<file path="config.mk">
export PLATFORM = asap7
export DESIGN_NAME = ascon_state_shift_out_flat
export DESIGN_NICKNAME = d
export VERILOG_FILES = /design/src/rtl/ascon_state_shift_out_if.sv /design/src/rtl/ascon_state_shift_out.sv /design/src/flat_wrapper.sv
export SDC_FILE = /design/constraint.sdc
export NUM_CORES = 1
export LEC_CHECK = 0
export ABC_AREA = 1
export ABC_CLOCK_PERIOD_IN_PS = 365
export BUFFER_PORTS_ARGS = -buffer_cell BUFx2_ASAP7_75t_R
export CAP_MARGIN = 20
export CORE_MARGIN = 1.2
export CORE_UTILIZATION = 55
export CORNER = TC
export CTS_CLUSTER_DIAMETER = 10
export DETAILED_ROUTE_END_ITERATION = 8
export PLACE_DENSITY = 0.8
export SETUP_SLACK_MARGIN = 10.0
export SLEW_MARGIN = 15
export SYNTH_ARGS = -nofsm -noshare
export SYNTH_HDL_FRONTEND = slang
export SYNTH_SLANG_ARGS = --single-unit
</file>
<file path="constraint.sdc">
# times in ps, capacitances in fF
create_clock -name clk -period 365 [get_ports clk]
set_input_delay 36.5 -clock clk [delete_from_list [all_inputs] [get_ports clk]]
set_output_delay 36.5 -clock clk [all_outputs]
set_load 2 [all_outputs]
</file>
<file path="src/rtl/ascon_state_shift_out_if.sv">
`default_nettype none
// ============================================================================
// Module      : ascon_state_shift_out_if
// Description : Control and bit-serial handshake bundle for the Ascon state
//               read-out engine.
// Revision    : 1.0 - initial release
// ============================================================================
interface ascon_state_shift_out_if;
   logic       start;
   logic       all_words;
   logic [2:0] word_sel;
   logic       abort;
   logic       shift_en;
   logic       shift_msb;
   logic       shift_valid;
   logic [2:0] shift_word;
   logic       busy;
   logic       done;
   logic       sel_err;

   modport master (
      output start, all_words, word_sel, abort, shift_en,
      input  shift_msb, shift_valid, shift_word, busy, done, sel_err
   );

   modport slave (
      input  start, all_words, word_sel, abort, shift_en,
      output shift_msb, shift_valid, shift_word, busy, done, sel_err
   );
endinterface
`default_nettype wire

</file>
<file path="src/rtl/ascon_state_shift_out.sv">
`default_nettype none
// ============================================================================
// Module      : ascon_state_shift_out
// Description : Snapshots the five Ascon state words and shifts one or all of
//               them out MSB-first, one bit per peripheral strobe.
// Revision    : 1.0 - initial release
// ============================================================================
module ascon_state_shift_out #(
   parameter int WORD_W    = 64,
   parameter int NUM_WORDS = 5
) (
   input  wire logic              clk,
   input  wire logic              rst,
   ascon_state_shift_out_if.slave bus,
   input  wire logic [WORD_W-1:0] S_0_reg,
   input  wire logic [WORD_W-1:0] S_1_reg,
   input  wire logic [WORD_W-1:0] S_2_reg,
   input  wire logic [WORD_W-1:0] S_3_reg,
   input  wire logic [WORD_W-1:0] S_4_reg
);

   localparam int                c_bit_w    = $clog2(WORD_W);
   localparam logic [c_bit_w-1:0] c_bit_last = c_bit_w'(WORD_W - 1);
   localparam logic [2:0]         c_last_idx = 3'(NUM_WORDS - 1);

   typedef enum logic [1:0] {
      ST_IDLE  = 2'd0,
      ST_SHIFT = 2'd1,
      ST_DONE  = 2'd2
   } state_t;

   state_t             r_state;
   logic [WORD_W-1:0]  r_snap [NUM_WORDS];
   logic [c_bit_w-1:0] r_bit_ctr;
   logic [2:0]         r_word_ctr;
   logic [2:0]         r_last_word;
   logic               r_sel_err;

   state_t             w_state_nx;
   logic [c_bit_w-1:0] w_bit_nx;
   logic [2:0]         w_word_nx;
   logic [2:0]         w_last_nx;
   logic               w_sel_err_nx;
   logic               w_capture;
   logic               w_sel_bad;
   logic [c_bit_w-1:0] w_bit_idx;

   assign w_sel_bad = !bus.all_words && (bus.word_sel > c_last_idx);
   // MSB-first so a receiver appending at the LSB rebuilds the word unchanged
   assign w_bit_idx = c_bit_last - r_bit_ctr;

   always_comb begin
      w_state_nx   = r_state;
      w_bit_nx     = r_bit_ctr;
      w_word_nx    = r_word_ctr;
      w_last_nx    = r_last_word;
      w_sel_err_nx = 1'b0;
      w_capture    = 1'b0;
      case (r_state)
         ST_IDLE: begin
            if (bus.start) begin
               if (w_sel_bad) begin
                  w_sel_err_nx = 1'b1;
               end else begin
                  w_capture  = 1'b1;
                  w_bit_nx   = '0;
                  w_word_nx  = bus.all_words ? 3'd0 : bus.word_sel;
                  w_last_nx  = bus.all_words ? c_last_idx : bus.word_sel;
                  w_state_nx = ST_SHIFT;
               end
            end
         end
         ST_SHIFT: begin
            if (bus.abort) begin
               w_state_nx = ST_IDLE;
            end else if (bus.shift_en) begin
               if (r_bit_ctr != c_bit_last) begin
                  w_bit_nx = r_bit_ctr + 1'b1;
               end else if (r_word_ctr < r_last_word) begin
                  w_word_nx = r_word_ctr + 3'd1;
                  w_bit_nx  = '0;
               end else begin
                  w_state_nx = ST_DONE;
               end
            end
         end
         ST_DONE: w_state_nx = ST_IDLE;
         default: w_state_nx = ST_IDLE;
      endcase
   end

   always_ff @(posedge clk) begin
      if (rst) begin
         r_state     <= ST_IDLE;
         r_bit_ctr   <= '0;
         r_word_ctr  <= '0;
         r_last_word <= '0;
         r_sel_err   <= 1'b0;
         for (int k = 0; k < NUM_WORDS; k++) begin
            r_snap[k] <= '0;
         end
      end else begin
         r_state     <= w_state_nx;
         r_bit_ctr   <= w_bit_nx;
         r_word_ctr  <= w_word_nx;
         r_last_word <= w_last_nx;
         r_sel_err   <= w_sel_err_nx;
         if (w_capture) begin
            r_snap[0] <= S_0_reg;
            r_snap[1] <= S_1_reg;
            r_snap[2] <= S_2_reg;
            r_snap[3] <= S_3_reg;
            r_snap[4] <= S_4_reg;
         end
      end
   end

   assign bus.shift_valid = (r_state == ST_SHIFT);
   assign bus.busy        = (r_state == ST_SHIFT);
   assign bus.done        = (r_state == ST_DONE);
   assign bus.sel_err     = r_sel_err;
   assign bus.shift_word  = (r_state == ST_SHIFT) ? r_word_ctr : 3'd0;
   assign bus.shift_msb   = (r_state == ST_SHIFT) && r_snap[r_word_ctr][w_bit_idx];

endmodule
`default_nettype wire

</file>
<file path="src/flat_wrapper.sv">
// flat-port wrapper written by rule: the top's interface ports become plain ports
module ascon_state_shift_out_flat 
#(
   parameter int WORD_W    = 64,
   parameter int NUM_WORDS = 5
)
  (clk, rst, S_0_reg, S_1_reg, S_2_reg, S_3_reg, S_4_reg, bus_start, bus_all_words, bus_word_sel, bus_abort, bus_shift_en, bus_shift_msb, bus_shift_valid, bus_shift_word, bus_busy, bus_done, bus_sel_err);
  ascon_state_shift_out_if bus_i ();
  input  wire logic clk;
  input  wire logic rst;
  input  wire logic [WORD_W-1:0] S_0_reg;
  input  wire logic [WORD_W-1:0] S_1_reg;
  input  wire logic [WORD_W-1:0] S_2_reg;
  input  wire logic [WORD_W-1:0] S_3_reg;
  input  wire logic [WORD_W-1:0] S_4_reg;
  input wire logic [$bits(bus_i.start)-1:0] bus_start;
  input wire logic [$bits(bus_i.all_words)-1:0] bus_all_words;
  input wire logic [$bits(bus_i.word_sel)-1:0] bus_word_sel;
  input wire logic [$bits(bus_i.abort)-1:0] bus_abort;
  input wire logic [$bits(bus_i.shift_en)-1:0] bus_shift_en;
  output wire logic [$bits(bus_i.shift_msb)-1:0] bus_shift_msb;
  output wire logic [$bits(bus_i.shift_valid)-1:0] bus_shift_valid;
  output wire logic [$bits(bus_i.shift_word)-1:0] bus_shift_word;
  output wire logic [$bits(bus_i.busy)-1:0] bus_busy;
  output wire logic [$bits(bus_i.done)-1:0] bus_done;
  output wire logic [$bits(bus_i.sel_err)-1:0] bus_sel_err;
  assign bus_i.start = bus_start;
  assign bus_i.all_words = bus_all_words;
  assign bus_i.word_sel = bus_word_sel;
  assign bus_i.abort = bus_abort;
  assign bus_i.shift_en = bus_shift_en;
  assign bus_shift_msb = bus_i.shift_msb;
  assign bus_shift_valid = bus_i.shift_valid;
  assign bus_shift_word = bus_i.shift_word;
  assign bus_busy = bus_i.busy;
  assign bus_done = bus_i.done;
  assign bus_sel_err = bus_i.sel_err;
  ascon_state_shift_out #(.WORD_W(WORD_W), .NUM_WORDS(NUM_WORDS)) u_core (.clk(clk), .rst(rst), .bus(bus_i), .S_0_reg(S_0_reg), .S_1_reg(S_1_reg), .S_2_reg(S_2_reg), .S_3_reg(S_3_reg), .S_4_reg(S_4_reg));
endmodule
</file>
# Word-level counts from Yosys, hierarchy flattened
# Memories as Yosys holds them, arrays and structs flattened. A register that Yosys moved wholly into a read port is not among the register bits.
# Index checks and enable logic that the tools add are counted.
# op_classes
n_addsub,3
n_lt_le_gt_ge,3
eq_ne,13
mux,42
bitwise,8
n_reduce_logical,10
# op_table
cell,n
64-bit two-way mux,5
6-bit two-way mux,6
3-bit two-way mux,11
2-bit two-way mux,6
6-bit case mux with 2 select lines,1
1-bit two-way mux,10
2-bit inequality test (second input constant),5
3-bit inequality test (second input constant),3
6-bit by 7-bit less-than comparator with 1-bit output (second input constant),1
7-bit AND reduction,1
6-bit by 1-bit adder with 6-bit output (second input constant),1
1-bit binary-select mux with 6-bit select,1
6-bit inequality test (second input constant),1
3-bit case mux with 2 select lines,1
6-bit AND reduction,1
6-bit subtractor (first input constant),1
1-bit bitwise OR,5
5-bit AND reduction,1
2-bit case mux with 2 select lines,1
3-bit by 1-bit adder with 3-bit output (second input constant),1
3-bit greater-than comparator (second input constant),1
3-bit less-than comparator,1
3-bit by 1-bit inequality test with 1-bit output (second input constant),1
1-bit inverter,3
other kinds (9),10
# word_totals
reg_bits,15
ram_bits,320
input_bits,329
out_inout_bits,8
wordCells,85
mem_count,1
# mem_list
memory,words,word_bits,rd,rd_clocked_by_memory_dff,wr,line,source
u_core.r_snap,5,64,1,1,5,ascon_state_shift_out.sv:33,logic [WORD_W-1:0] r_snap [NUM_WORDS];

# Depth between registers and ports, before layout
# Gate-level depths: netlist of the first run.
# logic_depth
word_depth,9
depth_mapped,14
depth_no_buf,11

# Worst setup path after synthesis of the first run
# No wires, ideal clock.
# synth_timing
path_type,register to output
start,reg u_core.r_bit_ctr[1]
end,out bus_shift_msb
t_arrival_ps,288.8
t_required_ps,328.5
slack_ps,39.7
stages_incl_launch_ff,14
n_path_buf,3
cell_sequence,DFFHQNx1 -> BUFx12f -> NOR2x2 -> BUFx6f -> BUFx12f -> AND3x1 -> OAI21x1 -> NAND2x1 -> NOR2x1 -> AOI21x1 -> AOI21x1 -> NAND2x1 -> NAND2x1 -> AOI21x1
# synth_via
elab_chain_len,4
# synth_lines
item,line,source
from (decl),ascon_state_shift_out.sv:34,logic [c_bit_w-1:0] r_bit_ctr;
from (signal assigned),ascon_state_shift_out.sv:104,r_bit_ctr <= w_bit_nx;
6-bit subtractor,ascon_state_shift_out.sv:50,assign w_bit_idx = c_bit_last - r_bit_ctr;
1-bit binary-select mux with 6-bit select,ascon_state_shift_out.sv:123,assign bus.shift_msb = (r_state == ST_SHIFT) && r_snap[r_word_ctr][w_bit_idx];
1-bit two-way mux (implied by the code),ascon_state_shift_out.sv:123,
1-bit logical AND,ascon_state_shift_out.sv:123,
to (decl),flat_wrapper.sv:21,output wire logic [$bits(bus_i.shift_msb)-1:0] bus_shift_msb;
# No other way between the ends. The select of a mux whose other input is x is not followed.

==> impl_metrics.csv, run 1 <==
group,metric,value,unit
worst_setup_path,crit_path_max_incr_delay,73,ps
clock_tree,clock_latency,104,ps
timing,max-slew-margin-rel,0.03437,
logic_synthesis,yosysTopAreaCell,"DFFHQNx1",
logic_synthesis,yosys-top-cells-area,"DFFHQNx1 42%, AO32x1 16%, INVx1 6.4%, OAI21x1 5.6%, NOR2x1 5.6%",
drt,vias,24750,
layout,antenna_cells,0,
run_status,status,"complete, but fails checks",
hold_path,min_path_type,"input pin to register",
worst_setup_path,critical-path-top-delay-family,"simple AND/OR/NAND/NOR gates",
drt,drc,0,
timing,finalClockSkew,7.637,ps
floorplanning,die_x,22.98,um
worst_setup_path,cpMostUsedCell,"NAND2x1",
worst_setup_path,cp_max_fo,40,
clock_tree,cts_htree_levels,2,
worst_setup_path,worstSetupEndpointType,"output port",
worst_setup_path,cp.arrival,465,ps
global_routing,grt_max_degree,324,
timing,tightest_slew,309.0,ps
clock_tree,clk_pin_slew_worst_paths,20,ps
worst_setup_path,r2r-start,"u_core.r_state[1]",
worst_setup_path,worstSetupStartpointType,"register",
run_status,violations,"negative setup slack",
clock_tree,cts_buffers,41,
drt,dr.pass1.iters,5,
timing,drv_slew,0,
logic_synthesis,yosysSeqAreaShare,0.4230,
worst_setup_path,crit_slowest_cell,"DFFHQNx3",
worst_setup_path,cp_num_buf_inv,3,
pwr,power-per-cell-area,8586,mW/mm^2
logic_synthesis,syn_area,233.0,sq um
layout,nNetsFinal,3454,
drt,via_per_inst,7.489,
floorplanning,io_pins,337,
pwr,leakage,318.9,nW
drt,antenna_left,0,
placed_design,hpwl,4561,um
placed_design,place_congestion,0.5805,
layout,fill_cells,1505,
logic_synthesis,syn_nets,2161,
logic_synthesis,synth.top_cell.area_share,0.4230,
job,max-cap-violations,0,
timing,hold-worst-slack,2.993,ps
floorplanning,fp.coreArea,415.5,sq um
logic_synthesis,syn_area_per_cell,0.1272,sq um
logic_synthesis,ys_seq_elements,338,
global_routing,grt_pass1_vias,19480,
clock_tree,clock-sinks,338,
timing,setup_viol_count_final,101,
floorplanning,dieArea,528.1,sq um
floorplanning,num_rows,75,
global_routing,grt_pass1_wl,10570,um
logic_synthesis,yosysUniqueCellTypes,33,
timing,max_freq,1994,MHz
global_routing,grtUsageTotal,0.1558,
timing,final_hold_viol_count,0,
timing,layout_setup_ws,-136.4,ps
worst_setup_path,required,329,ps
logic_synthesis,yosysWarnings,4,
floorplanning,start_util,0.5607,
timing,min_period,501.4,ps
global_routing,grt_overflow,0,
clock_tree,cts_buffer_depth,3,
worst_setup_path,worstPathCellList,"BUFx6f > BUFx12f > NAND2x1 > AND3x1 > OAI21x1 > AOI21x1 > NOR2x1 > AOI21x1 > NAND2x1 > NAND2x1 > NAND2x1 > AOI21x1 > BUFx3",
logic_synthesis,syn_inst,1832,
drt,routed_wl,8698,um
layout,drive_gt1_frac,0.5071,
timing,fin_crit_sh,1.374,
drt,drt_iter0_markers,775,
drt,wl_per_cell,2.632,um
timing,rsz0062_at_grt,"yes",
placed_design,port_buffers,336,
placed_design,pre_cts_ws,-15.01,ps
clock_tree,cts_tree,"done",
timing,fin_setup_tns,-792.4,ps
clock_tree,cts-root-buf,"BUFx4",
worst_setup_path,crit_type,"register to output port",
pwr,ir_drop,3.761,mV
layout,area_delta_synth_final,47.27,%
floorplanning,die_h,22.98,um
hold_path,hold_start,"S_4_reg[15]",
-- layout by cell type, fill, tap and decap left out, types with 5 or more instances in the layout --
master	n
AOI211x1	22
AND2x2	48
OAI21x1	112
BUFx6f	27
NOR2x1	148
BUFx12f	7
BUFx4f	12
BUFx4	5
BUFx3	39
NAND2x1	77
AND3x1	22
BUFx8	38
AO21x1	48
OA21x2	33
NAND3x1	8
AOI22x1	5
BUFx10	5
AOI21x1	87
OR3x1	16
INVx1	341
DFFHQNx1	334
AO32x1	326
BUFx2	1354
-- repair_timing --
item | 4_1_cts | 5_1_grt
hold buffers | 462 | 541
setup endpoints to repair | 1 | 65
endpoints found under the hold margin | 335 | 195
pin swaps | 3 | 8
setup buffers | 5 | 2
gates resized for setup | 15 | 4
gates cloned | 1 | 0
-- Yosys cell counts --
cell / number
NOR3x1: 4
AO22x1: 4
OR4x1: 1
AOI22x1: 5
BUFx4: 1
AOI21x1: 87
AND2x2: 50
BUFx12f: 3
AND3x4: 2
INVx4: 3
BUFx4f: 3
BUFx3: 17
NAND2x2: 2
OA211x2: 1
DFFHQNx1: 338
AO32x1: 326
OAI21x1: 112
OR3x1: 16
BUFx2: 136
NAND2x1: 78
OA21x2: 33
AOI211x1: 22
NOR2x2: 4
AND3x1: 22
BUFx6f: 7
BUFx5: 2
NAND3x1: 8
NOR2x1: 148
INVx3: 1
INVx2: 4
AO21x1: 48
INVx1: 342
AND3x2: 2
-- sequential cells by signal, indices dropped and copies added (netlist names), named ones only --
signal / flops
u_core.bus.sel_err: 1
u_core.r_bit_ctr: 6
u_core.r_last_word: 3
u_core.r_snap: 320
u_core.r_state: 2
u_core.r_word_ctr: 3
-- cell families (layout without fill, tap and decap cells) --
kind of cell,Yosys count,in the layout,share of synthesized area
buffers and inverters,519,1842,0.1263
flip-flops,338,338,0.4230
AND/OR/NAND/NOR,337,337,0.1330
AO/OA/AOI/OAI,638,638,0.3177
-- per-stage QoR --
stage               std cells    util  instance area [sq um]  power (mW)
finish                   3305  0.8257                  343.1       2.946
global route             3305  0.8257                  343.1       2.999
CTS                      2759  0.7266                  301.9       2.773
detailed placement       2218  0.6177                  256.7       1.811
global placement         2218  0.6177                  256.7       1.805
floorplan                1832       -                  233.0       1.686
-- final timing paths --
check                         end  slack, ps  cells past startpoint
max reg2reg  u_core.r_snap[3][31]        -14                      6
min reg2reg   u_core.r_snap[0][7]         81                      3
min          u_core.r_snap[4][15]          3                      5
max                 bus_shift_msb       -136                     13
-- layout make-up --
type	instances	area, sq um	share of cell area
multi-input combinational	975	105.2	0.3065
sequential	338	98.63	0.2875
clock inverter	1	0.07290	0.0002125
clock buffer	72	10.02	0.02919
tap	150	4.374	0.01275
timing repair buffer	1419	109.2	0.3183
inverter	350	15.63	0.04555
-- where the power goes --
| part | internal, mW | switching, mW | total (mW) |
|---|---|---|---|
| logic | 0.399 | 0.375 | 0.775 |
| clock network | 0.496 | 0.413 | 0.909 |
| registers | 1.21 | 0.0482 | 1.26 |
| total | 2.11 | 0.837 | 2.95 |
-- tightest hold or removal path: stages --
cell and delay [ps]:
BUFx2 15, BUFx2 17, BUFx2 17, AO32x1 22, BUFx2 18
-- routing by layer --
layer	part of all wire	GRT usage	vias to the layer above	wire, um
M1	-	-	8969	-
M2	0.28	0.3601	12430	2471
M3	0.50	0.3068	2906	4359
M4	0.16	0.05491	441	1425
M5	0.051	0.03981	2	440
M6	0.00011	0	0	1
M7	0	0	-	0
Power figures use the tool's default switching activity.
==> inputs of run 2 (changes only) <==
==> constraint.sdc (replaced) <==
# times in ps, capacitances in fF
create_clock -name clk -period 365 [get_ports clk]
set_input_delay 54.75 -clock clk [delete_from_list [all_inputs] [get_ports clk]]
set_output_delay 54.75 -clock clk [all_outputs]
set_load 2 [all_outputs]
==> impl_metrics.csv, run 2 (synthesized netlist as in run 1, its figures left out) <==
group,metric,value,unit
run_status,status,"complete, but fails checks",
run_status,violations,"max-slew violations, negative setup slack",
global_routing,grt_pass1_wl,10650,um
placed_design,dp_cells,2222,
worst_setup_path,cp_num_buf_inv,4,
clock_tree,clock_latency,103,ps
global_routing,grt_pass1_vias,19710,
worst_setup_path,worstSetupEndpointType,"output port",
worst_setup_path,required,310,ps
pwr,leakage,289.9,nW
global_routing,grt_overflow,0,
global_routing,grt_max_degree,324,
placed_design,place_congestion,0.5708,
floorplanning,fp.coreArea,415.5,sq um
worst_setup_path,critical-path-top-delay-family,"buffers and inverters",
layout,antenna_cells,0,
hold_path,min_path_type,"input pin to register",
timing,layout_setup_ws,-140.7,ps
floorplanning,die_x,22.98,um
worst_setup_path,worstSetupStartpointType,"register",
worst_setup_path,cp.arrival,451,ps
layout,max_flop_register,"u_core.r_snap",
worst_setup_path,crit_path_max_incr_delay,73,ps
pwr,ir_drop,4.269,mV
timing,max-slew-margin-rel,-0.8026,
clock_tree,cts_htree_levels,2,
drt,wl_per_cell,2.532,um
drt,antenna_left,0,
floorplanning,dieArea,528.1,sq um
timing,tightest_slew,576.8,ps
drt,route.m3.wl,3697,um
drt,m2Wirelength,2390,um
timing,setup_viol_count_final,50,
layout,fin_cells,2978,
clock_tree,clock-sinks,338,
drt,dr.pass1.iters,4,
timing,fin_crit_sh,1.385,
global_routing,grtUsageTotal,0.1567,
floorplanning,io_pins,337,
timing,final_hold_viol_count,0,
placed_design,pre_cts_ws,-37.45,ps
layout,area_delta_synth_final,37.86,%
job,max-cap-violations,0,
layout,nNetsFinal,3128,
layout,fill_cells,1694,
placed_design,port_buffers,336,
floorplanning,num_rows,75,
floorplanning,die_h,22.98,um
worst_setup_path,cp_max_fo,22,
floorplanning,start_util,0.5607,
layout,final_common_cell,"BUFx2",
layout,layout_common_cells,"1018 x BUFx2, 341 x INVx1, 335 x DFFHQNx1",
clock_tree,cts_buffers,41,
drt,routed_wl,7539,um
timing,fin_setup_tns,-576.4,ps
clock_tree,clk_pin_slew_worst_paths,16,ps
drt,drc,0,
timing,max_freq,1978,MHz
drt,vias,22570,
drt,wl_m4,1128,um
worst_setup_path,worstPathCellList,"BUFx12f > BUFx12f > BUFx12f > NOR2x1 > NOR3x1 > NOR2x1 > OAI21x1 > NOR2x1 > OAI21x1 > AOI21x1 > AOI21x1 > NAND2x1 > AOI21x1 > BUFx3",
timing,min_period,505.6,ps
timing,drv_slew,238,
pwr,finalPower,2.886,mW
timing,finalClockSkew,8.671,ps
worst_setup_path,crit_slowest_cell,"DFFHQNx3",
drt,via_per_inst,7.579,
clock_tree,cts-root-buf,"BUFx4",
pwr,power-per-cell-area,8985,mW/mm^2
placed_design,hpwl,4563,um
layout,drive_gt1_frac,0.4508,
layout,top_regs,"u_core.r_snap (320), u_core.r_bit_ctr (6)",
clock_tree,cts_buffer_depth,3,
clock_tree,cts_tree,"done",
layout,largest_register_ffs,320,
worst_setup_path,crit_type,"register to output port",
timing,rsz0062_at_grt,"yes",
drt,drt_iter0_markers,723,
==> run 2: cell count changes in the layout (fill, tap and decap cells not counted), sizes merged <==
| cell | previous run | this run |
|---|---|---|
| CKINVDC | 0 | 1 |
| BUF | 1491 | 1164 |
| INV | 351 | 350 |
==> run 2: path summary, 6_finish.rpt <==
| check | startpoint | end | slack [ps] | cells after the start |
|---|---|---|---|---|
| worst min-delay path | rst | u_core.r_bit_ctr[0] | 7 | 4 |
| worst min register to register | u_core.r_snap[2][62] | u_core.r_snap[2][62] | 63 | 2 |
| worst max-delay path | register | bus_shift_msb | -141 | 14 |
| worst max register to register | u_core.r_state[1] | u_core.r_snap[4][35] | 1 | 7 |
==> run 2: layer usage <==
metal / part of all wire / up-vias / track usage
M5: 0.043 / 0 / 0.04259
M3: 0.49 / 2266 / 0.3155
M1: - / 8316 / -
M6: 0 / 0 / 0
M7: 0 / - / 0
M4: 0.15 / 307 / 0.05194
M2: 0.32 / 11680 / 0.3541
==> run 2: per-stage QoR <==
stage	cell area (sq um)	utilization	hold slack, ps
3_5_place_dp	257.4	0.6195	62.70
6_report	321.2	0.7730	6.617
2_1_floorplan	233.0	-	50.44
5_1_grt	321.2	0.7730	-0.5654
3_3_place_gp	257.4	0.6195	61.69
4_1_cts	303.8	0.7312	-28.18
==> run 2: final cells by class <==
| cell class | instances | area (sq um) | area share |
|---|---|---|---|
| Multi-Input combinational cell | 975 | 105.6 | 0.3289 |
| Sequential cell | 338 | 98.62 | 0.3070 |
| Timing Repair Buffer | 1093 | 86.08 | 0.2680 |
| Inverter | 350 | 15.80 | 0.04921 |
| Clock buffer | 71 | 10.57 | 0.03291 |
| Tap cell | 150 | 4.374 | 0.01362 |
| Clock inverter | 1 | 0.1166 | 0.0003631 |
==> run 2: tightest hold or removal path, delay by kind of cell <==
family	cells	cell delay [ps]
compound gates	1	9
buf+inv	3	59
==> run 2: repair_timing <==
item,in CTS,in global routing
setup buffers,3,4
resized for setup,25,10
cloned,2,3
hold buffers,462,209
endpoints found under the setup margin,1,166
hold endpoints to repair,334,113
pin swaps,9,8
==> run 2: power by group <==
| group | switching (mW) | internal [mW] | total [mW] |
|---|---|---|---|
| combinational | 0.340 | 0.342 | 0.682 |
| sequential | 0.0464 | 1.21 | 1.26 |
| clock | 0.408 | 0.535 | 0.943 |
| total | 0.795 | 2.09 | 2.89 |
